===== src/rtl/sym_pkg.sv =====
// Shared types, segment-code constants and decode helper for the symbol scorer.
package sym_pkg;

    // Active-low seven-segment codes, bit 7 is the (unlit) decimal point
    localparam logic [7:0] SEG_0     = 8'hC0;
    localparam logic [7:0] SEG_1     = 8'hF9;
    localparam logic [7:0] SEG_2     = 8'hA4;
    localparam logic [7:0] SEG_3     = 8'hB0;
    localparam logic [7:0] SEG_4     = 8'h99;
    localparam logic [7:0] SEG_5     = 8'h92;
    localparam logic [7:0] SEG_6     = 8'h82;
    localparam logic [7:0] SEG_7     = 8'hD8;
    localparam logic [7:0] SEG_8     = 8'h80;
    localparam logic [7:0] SEG_9     = 8'h90;
    localparam logic [7:0] SEG_BLANK = 8'hFF;

    typedef enum logic [1:0] {
        IDLE,
        WAIT_SYM,
        ARMED
    } state_t;

    typedef logic [15:0] bcd4_t;

    // Unknown codes (blank included) map to 4'hF, which doubles as the error marker
    function automatic logic [3:0] seg_to_digit(input logic [7:0] seg);
        logic [3:0] d;
        case (seg)
            SEG_0:   d = 4'd0;
            SEG_1:   d = 4'd1;
            SEG_2:   d = 4'd2;
            SEG_3:   d = 4'd3;
            SEG_4:   d = 4'd4;
            SEG_5:   d = 4'd5;
            SEG_6:   d = 4'd6;
            SEG_7:   d = 4'd7;
            SEG_8:   d = 4'd8;
            SEG_9:   d = 4'd9;
            default: d = 4'hF;
        endcase
        return d;
    endfunction

endpackage


===== src/rtl/bcd_sat_counter.sv =====
// Four-digit BCD counter with synchronous clear and increment, saturating at 9999.
module bcd_sat_counter
    import sym_pkg::*;
(
    input  logic  Clk100M,
    input  logic  Reset,
    input  logic  clr,
    input  logic  inc,
    output bcd4_t count
);

    bcd4_t count_q;
    bcd4_t count_d;
    logic  carry;

    // Ripple a +1 through the BCD digits; 9999 holds
    always_comb begin
        count_d = count_q;
        carry   = 1'b1;
        if (count_q != 16'h9999) begin
            for (int i = 0; i < 4; i++) begin
                if (carry) begin
                    if (count_q[4*i +: 4] == 4'd9) begin
                        count_d[4*i +: 4] = 4'd0;
                    end else begin
                        count_d[4*i +: 4] = count_q[4*i +: 4] + 4'd1;
                        carry             = 1'b0;
                    end
                end
            end
        end
    end

    // Clear wins over increment
    always_ff @(posedge Clk100M) begin
        if (Reset || clr) begin
            count_q <= '0;
        end else if (inc) begin
            count_q <= count_d;
        end
    end

    assign count = count_q;

endmodule


===== src/rtl/sym_scorer.sv =====
// Symbol-stream scorer: decodes generated symbols, arms response windows on special
// symbols and scores presses as hits, misses or false presses in saturating BCD.
// Optional feature macro: SYM_SCORER_REACTION_EN (best arm-to-hit reaction time).
module sym_scorer
    import sym_pkg::*;
#(
    parameter int unsigned RESP_WINDOW = 50_000_000
) (
    input  logic        Clk100M,
    input  logic        Reset,
    input  logic        genSym,
    input  logic        generated,
    input  logic        special,
    input  logic [7:0]  generatedSym,
    input  logic        btnPress,
    output logic [15:0] hits,
    output logic [15:0] misses,
    output logic [15:0] falsePresses,
    output logic [3:0]  lastDigit,
    output logic        symErr,
    output logic        pending,
    output logic        hitPulse,
    output logic        missPulse,
    output logic [31:0] bestReaction
);

    localparam logic [31:0] WinLast = 32'(RESP_WINDOW - 1);

    state_t      state_q;
    logic        gensym_q;
    logic [31:0] win_cnt_q;

    logic       rise;
    logic       arm_ev;
    logic       win_end;
    logic       clr_cnt;
    logic       hit_inc;
    logic       miss_inc;
    logic       false_inc;
    logic [3:0] digit;

    // Score events for this cycle; genSym low suppresses everything
    always_comb begin
        rise      = genSym & ~gensym_q;
        arm_ev    = generated & special;
        win_end   = (win_cnt_q == WinLast);
        digit     = seg_to_digit(generatedSym);
        clr_cnt   = rise && (state_q == IDLE);
        false_inc = genSym && (state_q == WAIT_SYM) && btnPress;
        hit_inc   = genSym && (state_q == ARMED) && btnPress;
        miss_inc  = genSym && (state_q == ARMED) && !btnPress && (arm_ev || win_end);
    end

    // Game FSM with registered status outputs
    always_ff @(posedge Clk100M) begin
        if (Reset) begin
            state_q   <= IDLE;
            gensym_q  <= 1'b0;
            win_cnt_q <= '0;
            lastDigit <= 4'hF;
            symErr    <= 1'b0;
            pending   <= 1'b0;
            hitPulse  <= 1'b0;
            missPulse <= 1'b0;
        end else begin
            gensym_q  <= genSym;
            hitPulse  <= hit_inc;
            missPulse <= miss_inc;
            if (!genSym) begin
                // Open window is dropped unscored
                state_q <= IDLE;
                pending <= 1'b0;
            end else begin
                case (state_q)
                    IDLE: begin
                        if (rise) begin
                            state_q <= WAIT_SYM;
                            symErr  <= 1'b0;
                        end
                    end
                    WAIT_SYM: begin
                        if (arm_ev) begin
                            state_q   <= ARMED;
                            win_cnt_q <= '0;
                            pending   <= 1'b1;
                        end
                    end
                    ARMED: begin
                        if (arm_ev) begin
                            // Old window already scored above; restart a fresh one
                            win_cnt_q <= '0;
                        end else if (btnPress || win_end) begin
                            state_q <= WAIT_SYM;
                            pending <= 1'b0;
                        end else begin
                            win_cnt_q <= win_cnt_q + 32'd1;
                        end
                    end
                    default: state_q <= IDLE;
                endcase
            end
            // Decode every symbol; an error recorded here outlives a same-cycle clear
            if (generated) begin
                lastDigit <= digit;
                if (digit == 4'hF) begin
                    symErr <= 1'b1;
                end
            end
        end
    end

`ifdef SYM_SCORER_REACTION_EN
    // Track the fastest arm-to-hit time of the current game
    always_ff @(posedge Clk100M) begin
        if (Reset || clr_cnt) begin
            bestReaction <= 32'hFFFF_FFFF;
        end else if (hit_inc && ((win_cnt_q + 32'd1) < bestReaction)) begin
            bestReaction <= win_cnt_q + 32'd1;
        end
    end
`else
    assign bestReaction = 32'd0;
`endif

    bcd_sat_counter u_hits (
        .Clk100M (Clk100M),
        .Reset   (Reset),
        .clr     (clr_cnt),
        .inc     (hit_inc),
        .count   (hits)
    );

    bcd_sat_counter u_misses (
        .Clk100M (Clk100M),
        .Reset   (Reset),
        .clr     (clr_cnt),
        .inc     (miss_inc),
        .count   (misses)
    );

    bcd_sat_counter u_false (
        .Clk100M (Clk100M),
        .Reset   (Reset),
        .clr     (clr_cnt),
        .inc     (false_inc),
        .count   (falsePresses)
    );

endmodule


===== config.mk =====
export PLATFORM = asap7
export DESIGN_NAME = sym_scorer
export DESIGN_NICKNAME = d
export VERILOG_FILES = /design/src/rtl/sym_pkg.sv /design/src/rtl/bcd_sat_counter.sv /design/src/rtl/sym_scorer.sv
export SDC_FILE = /design/constraint.sdc
export NUM_CORES = 1
export LEC_CHECK = 0
export ABC_CLOCK_PERIOD_IN_PS = 245
export BUFFER_PORTS_ARGS = -buffer_cell BUFx2_ASAP7_75t_R
export CORE_UTILIZATION = 35
export CORNER = BC
export CTS_BUF_LIST = BUFx8_ASAP7_75t_R
export DETAILED_ROUTE_END_ITERATION = 12
export GPL_ROUTABILITY_DRIVEN = 0
export GPL_TIMING_DRIVEN = 0
export PLACE_DENSITY = 0.57
export REMOVE_ABC_BUFFERS = 1
export SYNTH_ARGS = -nofsm -noshare
export SYNTH_HDL_FRONTEND = slang
export SYNTH_SLANG_ARGS = --single-unit

===== constraint.sdc =====
# times in ps, capacitances in fF
create_clock -name Clk100M -period 245 [get_ports Clk100M]
set_input_delay 36.75 -clock Clk100M [delete_from_list [all_inputs] [get_ports Clk100M]]
set_output_delay 36.75 -clock Clk100M [all_outputs]
set_load 1 [all_outputs]

# ---- Word level (Yosys, flattened, before mapping)
# Index checks and enable logic that the tools add are counted.
dict set report op_classes {
  add_sub_neg 13
  n_div 0
  order_cmp 0
  bitwise_logic 4
  eq_ne 34
  shifts 0
  mux 55
  reduce_logical 29
  multipliers 0
}
# cell n
set op_table {}
lappend op_table {{$mux W32} 3}
lappend op_table {{$eq A8 B8 Y1 const B} 10}
lappend op_table {{$pmux W32 S2} 1}
lappend op_table {{$eq A4 B4 Y1 const B} 13}
lappend op_table {{$add A4 B1 Y4 const B} 12}
lappend op_table {{$mux W4} 12}
lappend op_table {{$ne A16 B16 Y1 const B} 3}
lappend op_table {{$pmux W4 S10} 1}
lappend op_table {{$add A32 B1 Y32 const B} 1}
lappend op_table {{$eq A32 B26 Y1 const B} 1}
lappend op_table {{$mux W1} 32}
lappend op_table {{$reduce_and A3 Y1} 9}
lappend op_table {{$reduce_and A4 Y1} 3}
lappend op_table {{$mux W2} 4}
lappend op_table {{$logic_and A1 B1 Y1} 7}
lappend op_table {{$ne A2 B2 Y1 const B} 3}
lappend op_table {{$pmux W2 S3} 1}
lappend op_table {{$reduce_and A2 Y1} 3}
lappend op_table {{$logic_or A1 B1 Y1} 3}
lappend op_table {{$ne A3 B3 Y1 const B} 1}
lappend op_table {{$and A1 B1 Y1} 2}
lappend op_table {{$eq A2 B1 Y1 const B} 1}
lappend op_table {{$eq A2 B2 Y1 const B} 1}
lappend op_table {{$logic_not A2 Y1} 1}
lappend op_table {{6 further kinds} 7}
dict set report word_totals {
  rom_bits 0
  reg_bits 91
  ram_bits 0
  mem_count 0
  latchBits 0
  out_inout_bits 88
  word_cells 155
}

# ---- Depth between registers and ports, before layout
# Gate-level depths: netlist (run 1).
dict set report depth {
  ltp_word 8
  mapped_depth 8
  mapped_depth_nobuf 6
}

# ---- Cells and area by module
# Synthesis (run 1) repeated with hierarchy kept, for this count alone.
dict set report unflattened {
  hier_cells 701
  area_unflattened_um2 83.631
}
# mod instances cells_per_inst area_each_um2 seq_area_each_um2
set by_module_without_submodules {}
lappend by_module_without_submodules {sym_scorer 1 380 43.040 12.539}
lappend by_module_without_submodules {bcd_sat_counter 3 107 13.530 4.666}

# ---- Worst setup path before layout (run 1)
# No wires, ideal clock.
dict set report synth_timing {
  kind {register -> register}
  from {register win_cnt_q[20]}
  to {register win_cnt_q[2]}
  path_stages_with_launch 9
  setup_slack_ps -20.6
  setup_time_ps 15.2
  arrival_time_ps 250.4
  t_required_ps 229.8
  n_path_buf 2
  path_cell_list {DFFHQNx1 -> OR4x1 -> BUFx3 -> OR5x1 -> OR5x1 -> OAI21x1 -> BUFx2 -> AND2x2 -> OA31x2}
}
dict set report synth_via {
  elab_chain_len 4
}
# item line
set synth_lines {}
lappend synth_lines {{start: declaration} sym_scorer.sv:31} ;# logic [31:0] win_cnt_q;
lappend synth_lines {{start signal: assignment} sym_scorer.sv:96} ;# win_cnt_q <= win_cnt_q + 32'd1;
lappend synth_lines {{$eq A32 B26 Y1} sym_scorer.sv:46} ;# win_end = (win_cnt_q == WinLast);
lappend synth_lines {{$logic_or A1 B1 Y1} sym_scorer.sv:92} ;# end else if (btnPress || win_end) begin
lappend synth_lines {{$ne A3 B3 Y1 (no line)} n/a}
lappend synth_lines {{$reduce_and A4 Y1 (no line)} n/a}
# Every way passes these cells.
# A chain may end at the register's enable or synchronous reset.

# ---- Worst setup path after layout (run 1)
dict set report layout_timing {
  from {register win_cnt_q[1]}
  to {register win_cnt_q[28]}
}
dict set report layout_via {
  elab_chain_len 4
}
# item line
set layout_lines {}
lappend layout_lines {{$add A32 B1 Y32 or $eq A32 B26 Y1 (tied branches)} {sym_scorer.sv:96, sym_scorer.sv:46}}
lappend layout_lines {{$mux W32 or $logic_or A1 B1 Y1 (tied branches)} sym_scorer.sv:92}
lappend layout_lines {{$mux W32 or $ne A3 B3 Y1 (tied branches)} n/a}
lappend layout_lines {{$pmux W32 S2 or $reduce_and A4 Y1 (tied branches)} n/a}
# Several ways; a longest one is shown, not always the timed one. The select of a mux whose other input is x is not followed.

==> metrics.md, run 1 <==
| Metric | Value |
|---|---|
| Drt total wl | 1763 um |
| Pre-CTS setup slack | -72.84 ps |
| Vias | 6387 |
| WL M4 | 122 um |
| Final WS setup | -0.4256 ps |
| Slowest cell on crit path | OR5x2 |
| Peak fanout along the critical path | 6 |
| # IOs | 102 |
| Synth Register Bits | 91 |
| Synth Instances | 673 |
| H-tree Lvls | 3 |
| DIE AREA | 296.2 um2 |
| Syn Std Cell Area | 80.98 um2 |
| Worst path required time | 275 ps |
| Worst vdd ir | 3092 uV |
| Unrepaired setup endpoints after global routing | true |
| Sequential fraction of the synthesis area | 0.3277 |
| Post-synth top cells | INVx1, DFFHQNx1, BUFx2, OR3x1, AND3x1 |
| Port bufs | 69 |
| Primary FF master, synth | DFFHQNx1 |
| Reg-to-Reg Start | win_cnt_q[1]$_SDFFE_PP0P_ |
| Worst-Margin Slew | 130.7 ps |
| Residual DRC | 0 |
| Hold Startpoint | genSym |
| Fmax | 4.075 GHz |
| Routed Antenna Nets | 0 |
| Tmin final | 245.4 ps |
| Drt wl/cell | 2.033 um |
| Top-count cell post-synth | INVx1 |
| R2r setup slk | -0.4 ps |
| Pwr/cell area | 11190 nW/um2 |
| Critical Path Max Stage Delay | 50 ps |
| Site Rows | 56 |
| Starting Density | 0.3529 |
| Fill cells | 1126 |
| Final hold viol count | 0 |
| Core area | 229.4 um2 |
| Gr usage total | 0.07087 |
| Drt pass-1 iters | 4 |
| Worst hold path class | input port to flip-flop |
| Nets | 766 |
| Clock buffer depth | 2 |
| Synthesized area per cell | 0.1203 um2 |
| Area grow syn2layout | 12.73% |
| N_diodes | 0 |
| Share of the synthesized area in the top cell type | 0.3277 |
| Area contributors post-synth | DFFHQNx1, BUFx2, INVx1 |
| Final number of setup-violating endpoints | 1 |
| R2r endpoint | win_cnt_q[28]$_SDFFE_PP0P_ |
| Via-to-Cell Ratio | 7.367 |
| Failing checks | negative setup slack |
| Arrival time worst endpoint | 275 ps |
| Worst-path clk slew | 14 ps |
| GRT overflow | 0 |
| CTS tree | done |
| Status | finished, violations left |
| CP cell instances | OR5x1 -> OR3x2 -> OR3x2 -> OR5x2 -> OR4x1 -> AOI211x1 |
| DR top layer | M5 |
| Crit end category | flip-flop |
| Register-to-Register Path Depth | 6 |
| Crit path kind | flip-flop to flip-flop |
| Root Buffer | BUFx8 |
| Cell mode on critical path | OR3x2 |
| Final Skew | 4.775 ps |
| Max cap viols | 0 |
| Worst-skew pair later-pin latency | 44 ps |
| Worst Hold Depth | 2 |
| 1st-iter DRT viols | 176 |
| CTS buffer count | 9 |
| Critical Path Start Type | flip-flop |
| WHS Endpoint | gensym_q$_SDFF_PP0_ |
| Height of the die | 17.21 um |
| Area leader, netlist | DFFHQNx1 |
| Pin count of the biggest net entering global routing | 46 |
| Asr flop ratio synth | 0 |
| Yosys cell types | 34 |
| Synth warnings | 1 |
| Die W | 17.21 um |
| Relative slew margins | 0.5916 |
| Final Cycle Share | 1.002 |
| Dpl hpwl | 1259 um |
| Final core utilization | 0.3979 |
| Leakage | 57.44 nW |
| Routed M2 length | 714 um |
| Share of cells above drive strength 1 | 0.2927 |
| Final slew viol count | 0 |
| DR WL M3 | 864 um |
| Vias in the first global route | 5946 |
| Sink Count | 91 |
| Global-route wire length before repair | 2836 um |
[cell type report]
class | instances | area [um2] | area share
repair buffers | 96 | 7.742 | 0.08481
multi-input cells | 427 | 46.10 | 0.5050
clock buffers | 10 | 1.750 | 0.01917
flip-flops and latches | 91 | 26.61 | 0.2915
inverters | 95 | 4.170 | 0.04568
tie cells | 32 | 1.400 | 0.01533
clock inverters | 4 | 0.2479 | 0.002715
well taps | 112 | 3.266 | 0.03578
[flip-flops by register name, summed over array words and instances (netlist names), 2 cells and up]
name and cells:
win_cnt_q 32, u_false.count 16, u_hits.count 16, u_misses.count 16
lastDigit 4, state_q 2
[worst max-delay path, delay by kind of cell, from the launching register on]
kind             cells  cell delay [ps]
AND/OR/NAND/NOR      5              178
flip-flops           1               42
AO/OA/AOI/OAI        1               11
[through the flow]
step	hold slack, ps	instance area [um2]	instances	power (mW)	TNS, ps
6_report	17.11	91.29	867	1.022	-0.4256
5_1_grt	15.61	91.29	867	1.047	-8.112
4_1_cts	14.96	91.08	865	1.025	-1.416
3_5_place_dp	40.58	86.14	824	0.6512	-2313
3_3_place_gp	40.41	85.93	823	0.6491	-2214
2_1_floorplan	31.48	77.64	642	0.6286	-1108
[placed cells by master, fill, tap and decap left out, types with 11 or more instances in the layout]
| cell | n |
|---|---|
| INVx1 | 96 |
| DFFHQNx1 | 86 |
| OR4x1 | 35 |
| AND4x1 | 31 |
| BUFx2 | 69 |
| AOI21x1 | 13 |
| NOR2x1 | 18 |
| NAND2x1 | 28 |
| OR3x1 | 43 |
| OR5x1 | 23 |
| XNOR2x2 | 11 |
| AND3x1 | 37 |
| OAI21x1 | 24 |
| TIELOx1 | 32 |
| BUFx3 | 22 |
| OA211x2 | 18 |
| AND2x2 | 27 |
| OA21x2 | 18 |
| AND5x1 | 16 |
| AO21x1 | 31 |
[where the power goes]
part	leakage, nW	switching [mW]	internal, mW
registers	15.1	0.00278	0.563
clock network	1.67	0.195	0.191
logic	40.7	0.0457	0.0239
total	57.4	0.244	0.778
[worst max-delay path by stage]
| stage | startpoint | end | slack (ps) | depth (start not counted) |
|---|---|---|---|---|
| finish | win_cnt_q[1]$_SDFFE_PP0P_ | win_cnt_q[28]$_SDFFE_PP0P_ | -0.4 | 6 |
| global route | win_cnt_q[1]$_SDFFE_PP0P_ | win_cnt_q[28]$_SDFFE_PP0P_ | -3 | 6 |
| CTS | win_cnt_q[0]$_SDFFE_PP0P_ | win_cnt_q[30]$_SDFFE_PP0P_ | -1 | 6 |
| detailed placement | win_cnt_q[20]$_SDFFE_PP0P_ | win_cnt_q[2]$_SDFFE_PP0P_ | -73 | 6 |
| global placement | win_cnt_q[20]$_SDFFE_PP0P_ | win_cnt_q[2]$_SDFFE_PP0P_ | -71 | 6 |
| floorplan | win_cnt_q[20]$_SDFFE_PP0P_ | win_cnt_q[2]$_SDFFE_PP0P_ | -47 | 6 |
[kinds of logic after synthesis]
kind of cell              count (synthesis)  share of synthesized area
DFF                                      91                     0.3277
other                                     1                  0.0005402
buffers and inverters                   157                     0.1093
and+or+nand+nor                         277                     0.3302
xor gates and xnor gates                 14                    0.02773
AOI/OAI and AO/OA                       133                     0.2045
[what timing repair did]
| item | in CTS | in global routing |
|---|---|---|
| setup buffers | 24 | 2 |
| cloned | 3 | 0 |
| hold buffers | 0 | 0 |
| pin swaps | 9 | 7 |
| setup endpoints to repair | 52 | 15 |
| gates resized for setup | 7 | 2 |
[layer usage]
layer	vias up	global-route usage
M1	2526	-
M2	3434	0.1637
M3	354	0.1402
M4	73	0.01856
M5	0	0.02313
M6	0	0
M7	-	0
No activity file was read; power rests on OpenSTA's default activity.
==> run 2, diff against run 1 <==
--- a/config.mk
+++ b/config.mk
@@ -5,7 +5,7 @@
 export SDC_FILE = /design/constraint.sdc
 export NUM_CORES = 1
 export LEC_CHECK = 0
-export ABC_CLOCK_PERIOD_IN_PS = 245
+export ABC_CLOCK_PERIOD_IN_PS = 230
 export BUFFER_PORTS_ARGS = -buffer_cell BUFx2_ASAP7_75t_R
 export CORE_UTILIZATION = 35
 export CORNER = BC
@@ -13,7 +13,7 @@
 export DETAILED_ROUTE_END_ITERATION = 12
 export GPL_ROUTABILITY_DRIVEN = 0
 export GPL_TIMING_DRIVEN = 0
-export PLACE_DENSITY = 0.57
+export PLACE_DENSITY = 0.55
 export REMOVE_ABC_BUFFERS = 1
 export SYNTH_ARGS = -nofsm -noshare
 export SYNTH_HDL_FRONTEND = slang
==> constraint.sdc (replaced) <==
# times in ps, capacitances in fF
create_clock -name Clk100M -period 230 [get_ports Clk100M]
set_input_delay 34.5 -clock Clk100M [delete_from_list [all_inputs] [get_ports Clk100M]]
set_output_delay 34.5 -clock Clk100M [all_outputs]
set_load 1 [all_outputs]
==> run 2 against run 1 <==
Against the previous run: the run still ends with negative setup slack unresolved; power is 8.2% higher; sequential power increased by 6.4%; sequential share of layout area down 0.88 points; first-iteration DRC count grew 22%; worst setup slack worse by 17 ps; wire length grew 2.0%; register-to-register slack lost 17 ps; final area increased by 3.3%.
==> metrics.md, run 2 (synthesis gave the netlist of run 1 again) <==
| Metric | Value |
|---|---|
| Die W | 17.21 um (unchanged) |
| Nets | 782 (+2.1%) |
| Worst-skew pair later-pin latency | 43 ps (about the same) |
| Unrepaired setup endpoints after global routing | true |
| Worst-path clk slew | 13 ps (about the same) |
| DR WL M3 | 925 um (+7.1%) |
| Clock buffer depth | 2 (unchanged) |
| Global-route wire length before repair | 2888 um (+1.8%) |
| Final Cycle Share | 1.077 (+0.07564) |
| Dpl hpwl | 1250 um (-0.69%) |
| Root Buffer | BUFx8 |
| Final WS setup | -17.80 ps (-17.37 ps) |
| Drt wl/cell | 2.032 um (about the same) |
| Max reg flops | 32 (unchanged) |
| Crit end category | flip-flop |
| Share of cells above drive strength 1 | 0.3273 (+0.03458) |
| Failing checks | negative setup slack |
| Starting Density | 0.3529 (unchanged) |
| Worst-Margin Slew | 135.6 ps (+4.883 ps) |
| Vias in the first global route | 6031 (+1.4%) |
| Final slew viol count | 0 (unchanged) |
| Reg-to-Reg Start | win_cnt_q[4]$_SDFFE_PP0P_ |
| # IOs | 102 (unchanged) |
| Leakage | 61.36 nW (+6.8%) |
| Hold Startpoint | Reset |
| Most flop-heavy register | win_cnt_q |
| Via-to-Cell Ratio | 7.304 (-0.85%) |
| R2r endpoint | win_cnt_q[28]$_SDFFE_PP0P_ |
| Site Rows | 56 (unchanged) |
| CTS buffer count | 9 (unchanged) |
| Register-to-Register Path Depth | 6 (unchanged) |
| Smallest hold slack | 14.53 ps (-2.576 ps) |
| Core area | 229.4 um2 (unchanged) |
| Residual DRC | 0 (unchanged) |
| Sink Count | 91 (unchanged) |
| Final number of setup-violating endpoints | 32 (+31) |
| Height of the die | 17.21 um (unchanged) |
| Worst hold path class | input port to flip-flop |
| Leading cell types in the layout, fill and taps excluded | INVx1, DFFHQNx1, BUFx2 |
| CTS Hold Bufs | 0 (unchanged) |
| WL M4 | 122 um (unchanged) |
| Vias | 6464 (+1.2%) |
| Relative slew margins | 0.5764 (-0.01526) |
| H-tree Lvls | 3 (unchanged) |
| Commonest non-fill, non-tap cell in the layout | INVx1 |
| Final Skew | 3.393 ps (-1.382 ps) |
| Worst vdd ir | 3610 uV (+17%) |
| DIE AREA | 296.2 um2 (unchanged) |
| CTS tree | done |
| Drt total wl | 1798 um (+2.0%) |
| WHS Endpoint | win_cnt_q[4]$_SDFFE_PP0P_ |
| Final hold viol count | 0 (unchanged) |
| N_diodes | 0 (unchanged) |
| Fmax | 4.036 GHz (-0.96%) |
| R2r setup slk | -18 ps (-17 ps) |
| Crit path kind | flip-flop to flip-flop |
| Drt pass-1 iters | 4 (unchanged) |
| GRT overflow | 0 (unchanged) |
| Worst Hold Depth | 2 (unchanged) |
| Critical Path Start Type | flip-flop |
| Peak fanout along the critical path | 7 (+1) |
| Status | finished, violations left |
| Gr usage total | 0.07238 (+0.001507) |
| Max cap viols | 0 (unchanged) |
| Worst path required time | 258 ps (-17 ps) |
| Pwr/cell area | 11730 nW/um2 (+4.8%) |
| Area grow syn2layout | 16.42% |
| Tmin final | 247.8 ps (+2.372 ps) |
| 1st-iter DRT viols | 215 (+22%) |
| Pin count of the biggest net entering global routing | 46 (unchanged) |
| Routed M2 length | 677 um (-5.2%) |
| Arrival time worst endpoint | 276 ps (about the same) |
| TNS Setup | -199.6 ps (-199.2 ps) |
| Port bufs | 69 (unchanged) |
| Routed Antenna Nets | 0 (unchanged) |
## run 2: worst max-delay path by stage
stage	start	end	slack [ps]	depth (start not counted)
after floorplan	win_cnt_q[20]$_SDFFE_PP0P_	win_cnt_q[2]$_SDFFE_PP0P_	-62	6
after global placement	win_cnt_q[20]$_SDFFE_PP0P_	win_cnt_q[2]$_SDFFE_PP0P_	-87	6
after detailed placement	win_cnt_q[20]$_SDFFE_PP0P_	win_cnt_q[2]$_SDFFE_PP0P_	-89	6
after CTS	win_cnt_q[3]$_SDFFE_PP0P_	win_cnt_q[28]$_SDFFE_PP0P_	-17	6
after global routing	win_cnt_q[0]$_SDFFE_PP0P_	win_cnt_q[28]$_SDFFE_PP0P_	-22	6
final	win_cnt_q[4]$_SDFFE_PP0P_	win_cnt_q[28]$_SDFFE_PP0P_	-18	6
## run 2: power breakdown
| part | internal [mW] | total [mW] | leakage, nW | switching (mW) |
|---|---|---|---|---|
| sequential | 0.600 | 0.602 | 15.2 | 0.00226 |
| combinational | 0.0274 | 0.0782 | 44.4 | 0.0508 |
| clock | 0.207 | 0.426 | 1.75 | 0.219 |
| total | 0.834 | 1.11 | 61.4 | 0.272 |
## run 2: critical path, stage by stage (launching register included)
cell	delay, ps
DFFHQNx1	42
OR5x1	38
OR3x2	27
OR3x2	29
OR5x2	51
OR4x1	32
AOI211x1	12
## run 2: final cells by class
class | instances | area (um2)
Tie cell | 32 | 1.400
Fill cell | 1151 | 135.2
Clock buffer | 10 | 1.750
Clock inverter | 6 | 0.3791
Sequential cell | 91 | 26.65
Timing Repair Buffer | 111 | 9.462
Tap cell | 112 | 3.266
Inverter | 95 | 4.170
Multi-Input combinational cell | 428 | 47.20
## run 2: per-layer routing
layer  share of wire  track usage
M7                 0            0
M6                 0            0
M5             0.041      0.02638
M4             0.068      0.01346
M3              0.51       0.1522
M2              0.38       0.1590
## run 2: timing repair
item / 4_1_cts / 5_1_grt
setup buffers: 33 / 8
pin swaps: 33 / 15
setup endpoints to repair: 68 / 42
cloned: 5 / 0
gates resized for setup: 22 / 5
endpoints found under the hold margin: 0 / 0
## run 2: metrics by stage
step,worst slack [ps],power (mW),util,cells,instance area (um2)
2_1_floorplan,-61.54,0.6696,-,642,77.64
3_5_place_dp,-88.64,0.6937,0.3754,824,86.14
5_1_grt,-21.86,1.135,0.4109,885,94.27
4_1_cts,-17.49,1.112,0.4074,877,93.47
6_report,-17.80,1.106,0.4109,885,94.27
3_3_place_gp,-86.86,0.6916,0.3746,823,85.93
==> run 3, diff against run 2 <==
--- a/config.mk
+++ b/config.mk
@@ -12,7 +12,6 @@
 export CTS_BUF_LIST = BUFx8_ASAP7_75t_R
 export DETAILED_ROUTE_END_ITERATION = 12
 export GPL_ROUTABILITY_DRIVEN = 0
-export GPL_TIMING_DRIVEN = 0
 export PLACE_DENSITY = 0.55
 export REMOVE_ABC_BUFFERS = 1
 export SYNTH_ARGS = -nofsm -noshare
==> run 3 against run 2 <==
Against the previous run: the run still ends with negative setup slack unresolved; maximum frequency rose by 5.7%; via count rose by 3.1%; count of clock-buffer cells in the layout fell by 1; critical path depth rose by 1; die area did not move; final area rose by 3.1%; critical path type unchanged; largest cell class unchanged; highest routed layer unchanged.
==> metrics.md, run 3 (synthesis gave the netlist of run 1 again) <==
| Metric | Value |
|---|---|
| Pwr/cell area | 11230 nW/um2 (-4.3%) |
| R2r endpoint | win_cnt_q[28]$_SDFFE_PP0P_ |
| Drt total wl | 1807 um (+0.50%) |
| CTS tree | done |
| Height of the die | 17.21 um (unchanged) |
| Worst vdd ir | 3437 uV (-4.8%) |
| Crit path kind | flip-flop to flip-flop |
| Max reg flops | 32 (unchanged) |
| Residual DRC | 0 (unchanged) |
| Dpl hpwl | 1382 um (+11%) |
| Global-route wire length before repair | 2872 um (-0.55%) |
| Status | finished, violations left |
| Pre-CTS setup slack | -13.68 ps (+74.95 ps) |
| Die W | 17.21 um (unchanged) |
| Worst-path clk slew | 14 ps (about the same) |
| Unrepaired setup endpoints after global routing | true |
| Final Skew | 2.759 ps (-0.6338 ps) |
| 1st-iter DRT viols | 189 (-12%) |
| Routed M2 length | 699 um (+3.2%) |
| Routed Antenna Nets | 0 (unchanged) |
| Sw Share | 0.2495 (+0.003389) |
| Failing checks | negative setup slack |
| WL M4 | 101 um (-17%) |
| Arrival time worst endpoint | 265 ps (-10 ps) |
| Core area | 229.4 um2 (unchanged) |
| Pin count of the biggest net entering global routing | 21 (-54%) |
| Critical path destination | win_cnt_q[28]$_SDFFE_PP0P_ |
| CTS buffer count | 9 (unchanged) |
| Via-to-Cell Ratio | 7.140 (-2.2%) |
| # IOs | 102 (unchanged) |
| Reg-to-Reg Start | win_cnt_q[3]$_SDFFE_PP0P_ |
| Register-to-Register Path Depth | 7 (+1) |
| DR WL M3 | 925 um (unchanged) |
| Area grow syn2layout | 20.00% |
| Nets | 830 (+6.1%) |
| Worst-Margin Slew | 81.28 ps (-54.27 ps) |
| Sink Count | 91 (unchanged) |
| DIE AREA | 296.2 um2 (unchanged) |
| Worst Setup SP | win_cnt_q[3]$_SDFFE_PP0P_ |
| Final slew viol count | 0 (unchanged) |
| CTS Hold Bufs | 0 (unchanged) |
| Total Power | 1.091 mW (-1.3%) |
| Pint | 0.8187 mW (-1.8%) |
| Final number of setup-violating endpoints | 6 (-81%) |
| R2r setup slk | -4 ps (+13 ps) |
| Site Rows | 56 (unchanged) |
| Max cap viols | 0 (unchanged) |
| DR top layer | M5 |
| Clock share of power | 0.375 (-0.010) |
| Final hold viol count | 0 (unchanged) |
| Fmax | 4.266 GHz (+5.7%) |
| N_diodes | 0 (unchanged) |
| H-tree Lvls | 3 (unchanged) |
| Leading cell types in the layout, fill and taps excluded | INVx1, DFFHQNx1, BUFx3 |
| Psw | 0.2723 mW (about the same) |
| Port bufs | 69 (unchanged) |
| Worst path required time | 261 ps (+3 ps) |
| Vias in the first global route | 6279 (+4.1%) |
| GRT overflow | 0 (unchanged) |
| Root Buffer | BUFx8 |
| Leakage | 66.30 nW (+8.1%) |
| Gate power share | 0.074 (+0.003) |
| Smallest hold slack | 13.72 ps (-0.8132 ps) |
| Critical Path Start Type | flip-flop |
| Vias | 6662 (+3.1%) |
| Share of cells above drive strength 1 | 0.3447 (+0.01741) |
| Register share of total power | 0.551 (+0.007) |
| Relative slew margins | 0.7460 (+0.1696) |
| Tmin final | 234.4 ps (-13.41 ps) |
| Commonest non-fill, non-tap cell in the layout | INVx1 |
| Starting Density | 0.3529 (unchanged) |
| Peak fanout along the critical path | 6 (-1) |
| Gr usage total | 0.07128 (-0.001101) |
| Clock buffer depth | 2 (unchanged) |
| Worst hold path class | input port to flip-flop |
| Final Cycle Share | 1.019 (-0.05831) |
| Drt pass-1 iters | 4 (unchanged) |
| Drt wl/cell | 1.937 um (-4.7%) |
| Final WS setup | -4.386 ps (+13.41 ps) |
| Crit end category | flip-flop |
| Worst-skew pair later-pin latency | 43 ps (about the same) |
| Most flop-heavy register | win_cnt_q |
==> run 3: changes by cell type in the layout (fill, tap and decap cells not counted), sizes merged <==
cell,previous run,this run
OAI21,24,23
INV,101,102
BUF,121,172
AO211,6,3
==> run 3: power by group through the flow <==
stage	combinational, mW	clock [mW]	sequential, mW
2_1_floorplan	0.0477	0	0.622
3_3_place_gp	0.0788	0	0.621
3_5_place_dp	0.0795	0	0.621
4_1_cts	0.0798	0.416	0.602
5_1_grt	0.0856	0.432	0.601
6_report	0.0811	0.409	0.601
==> run 3: stage by stage <==
| step | area (um2) | util | std cells | setup TNS, ps |
|---|---|---|---|---|
| 2_1_floorplan | 77.64 | - | 642 | -1806 |
| 3_3_place_gp | 93.08 | 0.4057 | 900 | -113.3 |
| 3_5_place_dp | 93.08 | 0.4057 | 900 | -188.7 |
| 4_1_cts | 95.97 | 0.4183 | 923 | -10.03 |
| 5_1_grt | 97.18 | 0.4236 | 933 | -101.3 |
| 6_report | 97.18 | 0.4236 | 933 | -12.97 |
==> run 3: timing repair <==
action,CTS,global route
gates resized for setup,2,4
setup buffers,5,7
gates cloned,2,3
pin swaps,18,15
setup endpoints to repair,22,27
==> run 3: critical path, cell delays in order (launching register included) <==
cell and delay (ps):
DFFHQNx1 39, OR5x1 37, OR3x2 27, OR3x2 26, OR5x1 38, BUFx6f 18
OR4x1 26, AOI211x1 11
==> run 3: how the worst min path moves through the flow <==
stage	start	to	slack (ps)	cells after the start
global route	Reset	win_cnt_q[4]$_SDFFE_PP0P_	13	2
global placement	u_misses.count[2]$_SDFFE_PP0P_	u_misses.count[2]$_SDFFE_PP0P_	42	1
detailed placement	u_misses.count[2]$_SDFFE_PP0P_	u_misses.count[2]$_SDFFE_PP0P_	42	1
CTS	Reset	win_cnt_q[4]$_SDFFE_PP0P_	12	2
finish	Reset	win_cnt_q[4]$_SDFFE_PP0P_	14	2
floorplan	Reset	win_cnt_q[4]$_SDFFE_PP0P_	29	1
==> run 3: routing by layer <==
metal  GRT usage  vias up
M1             -     2647
M2        0.1519     3583
M3        0.1525      338
M4       0.01294       94
M5       0.02800        0
M6             0        0
M7             0        -
==> run 3: cell type report <==
class | instances | area (um2)
tap | 112 | 3.266
sequential | 91 | 26.54
inverter | 95 | 4.155
tie | 32 | 1.400
fill | 1142 | 132.3
timing repair buffer | 163 | 13.73
clock buffer | 9 | 1.575
multi-input combinational | 424 | 46.07
clock inverter | 7 | 0.4374
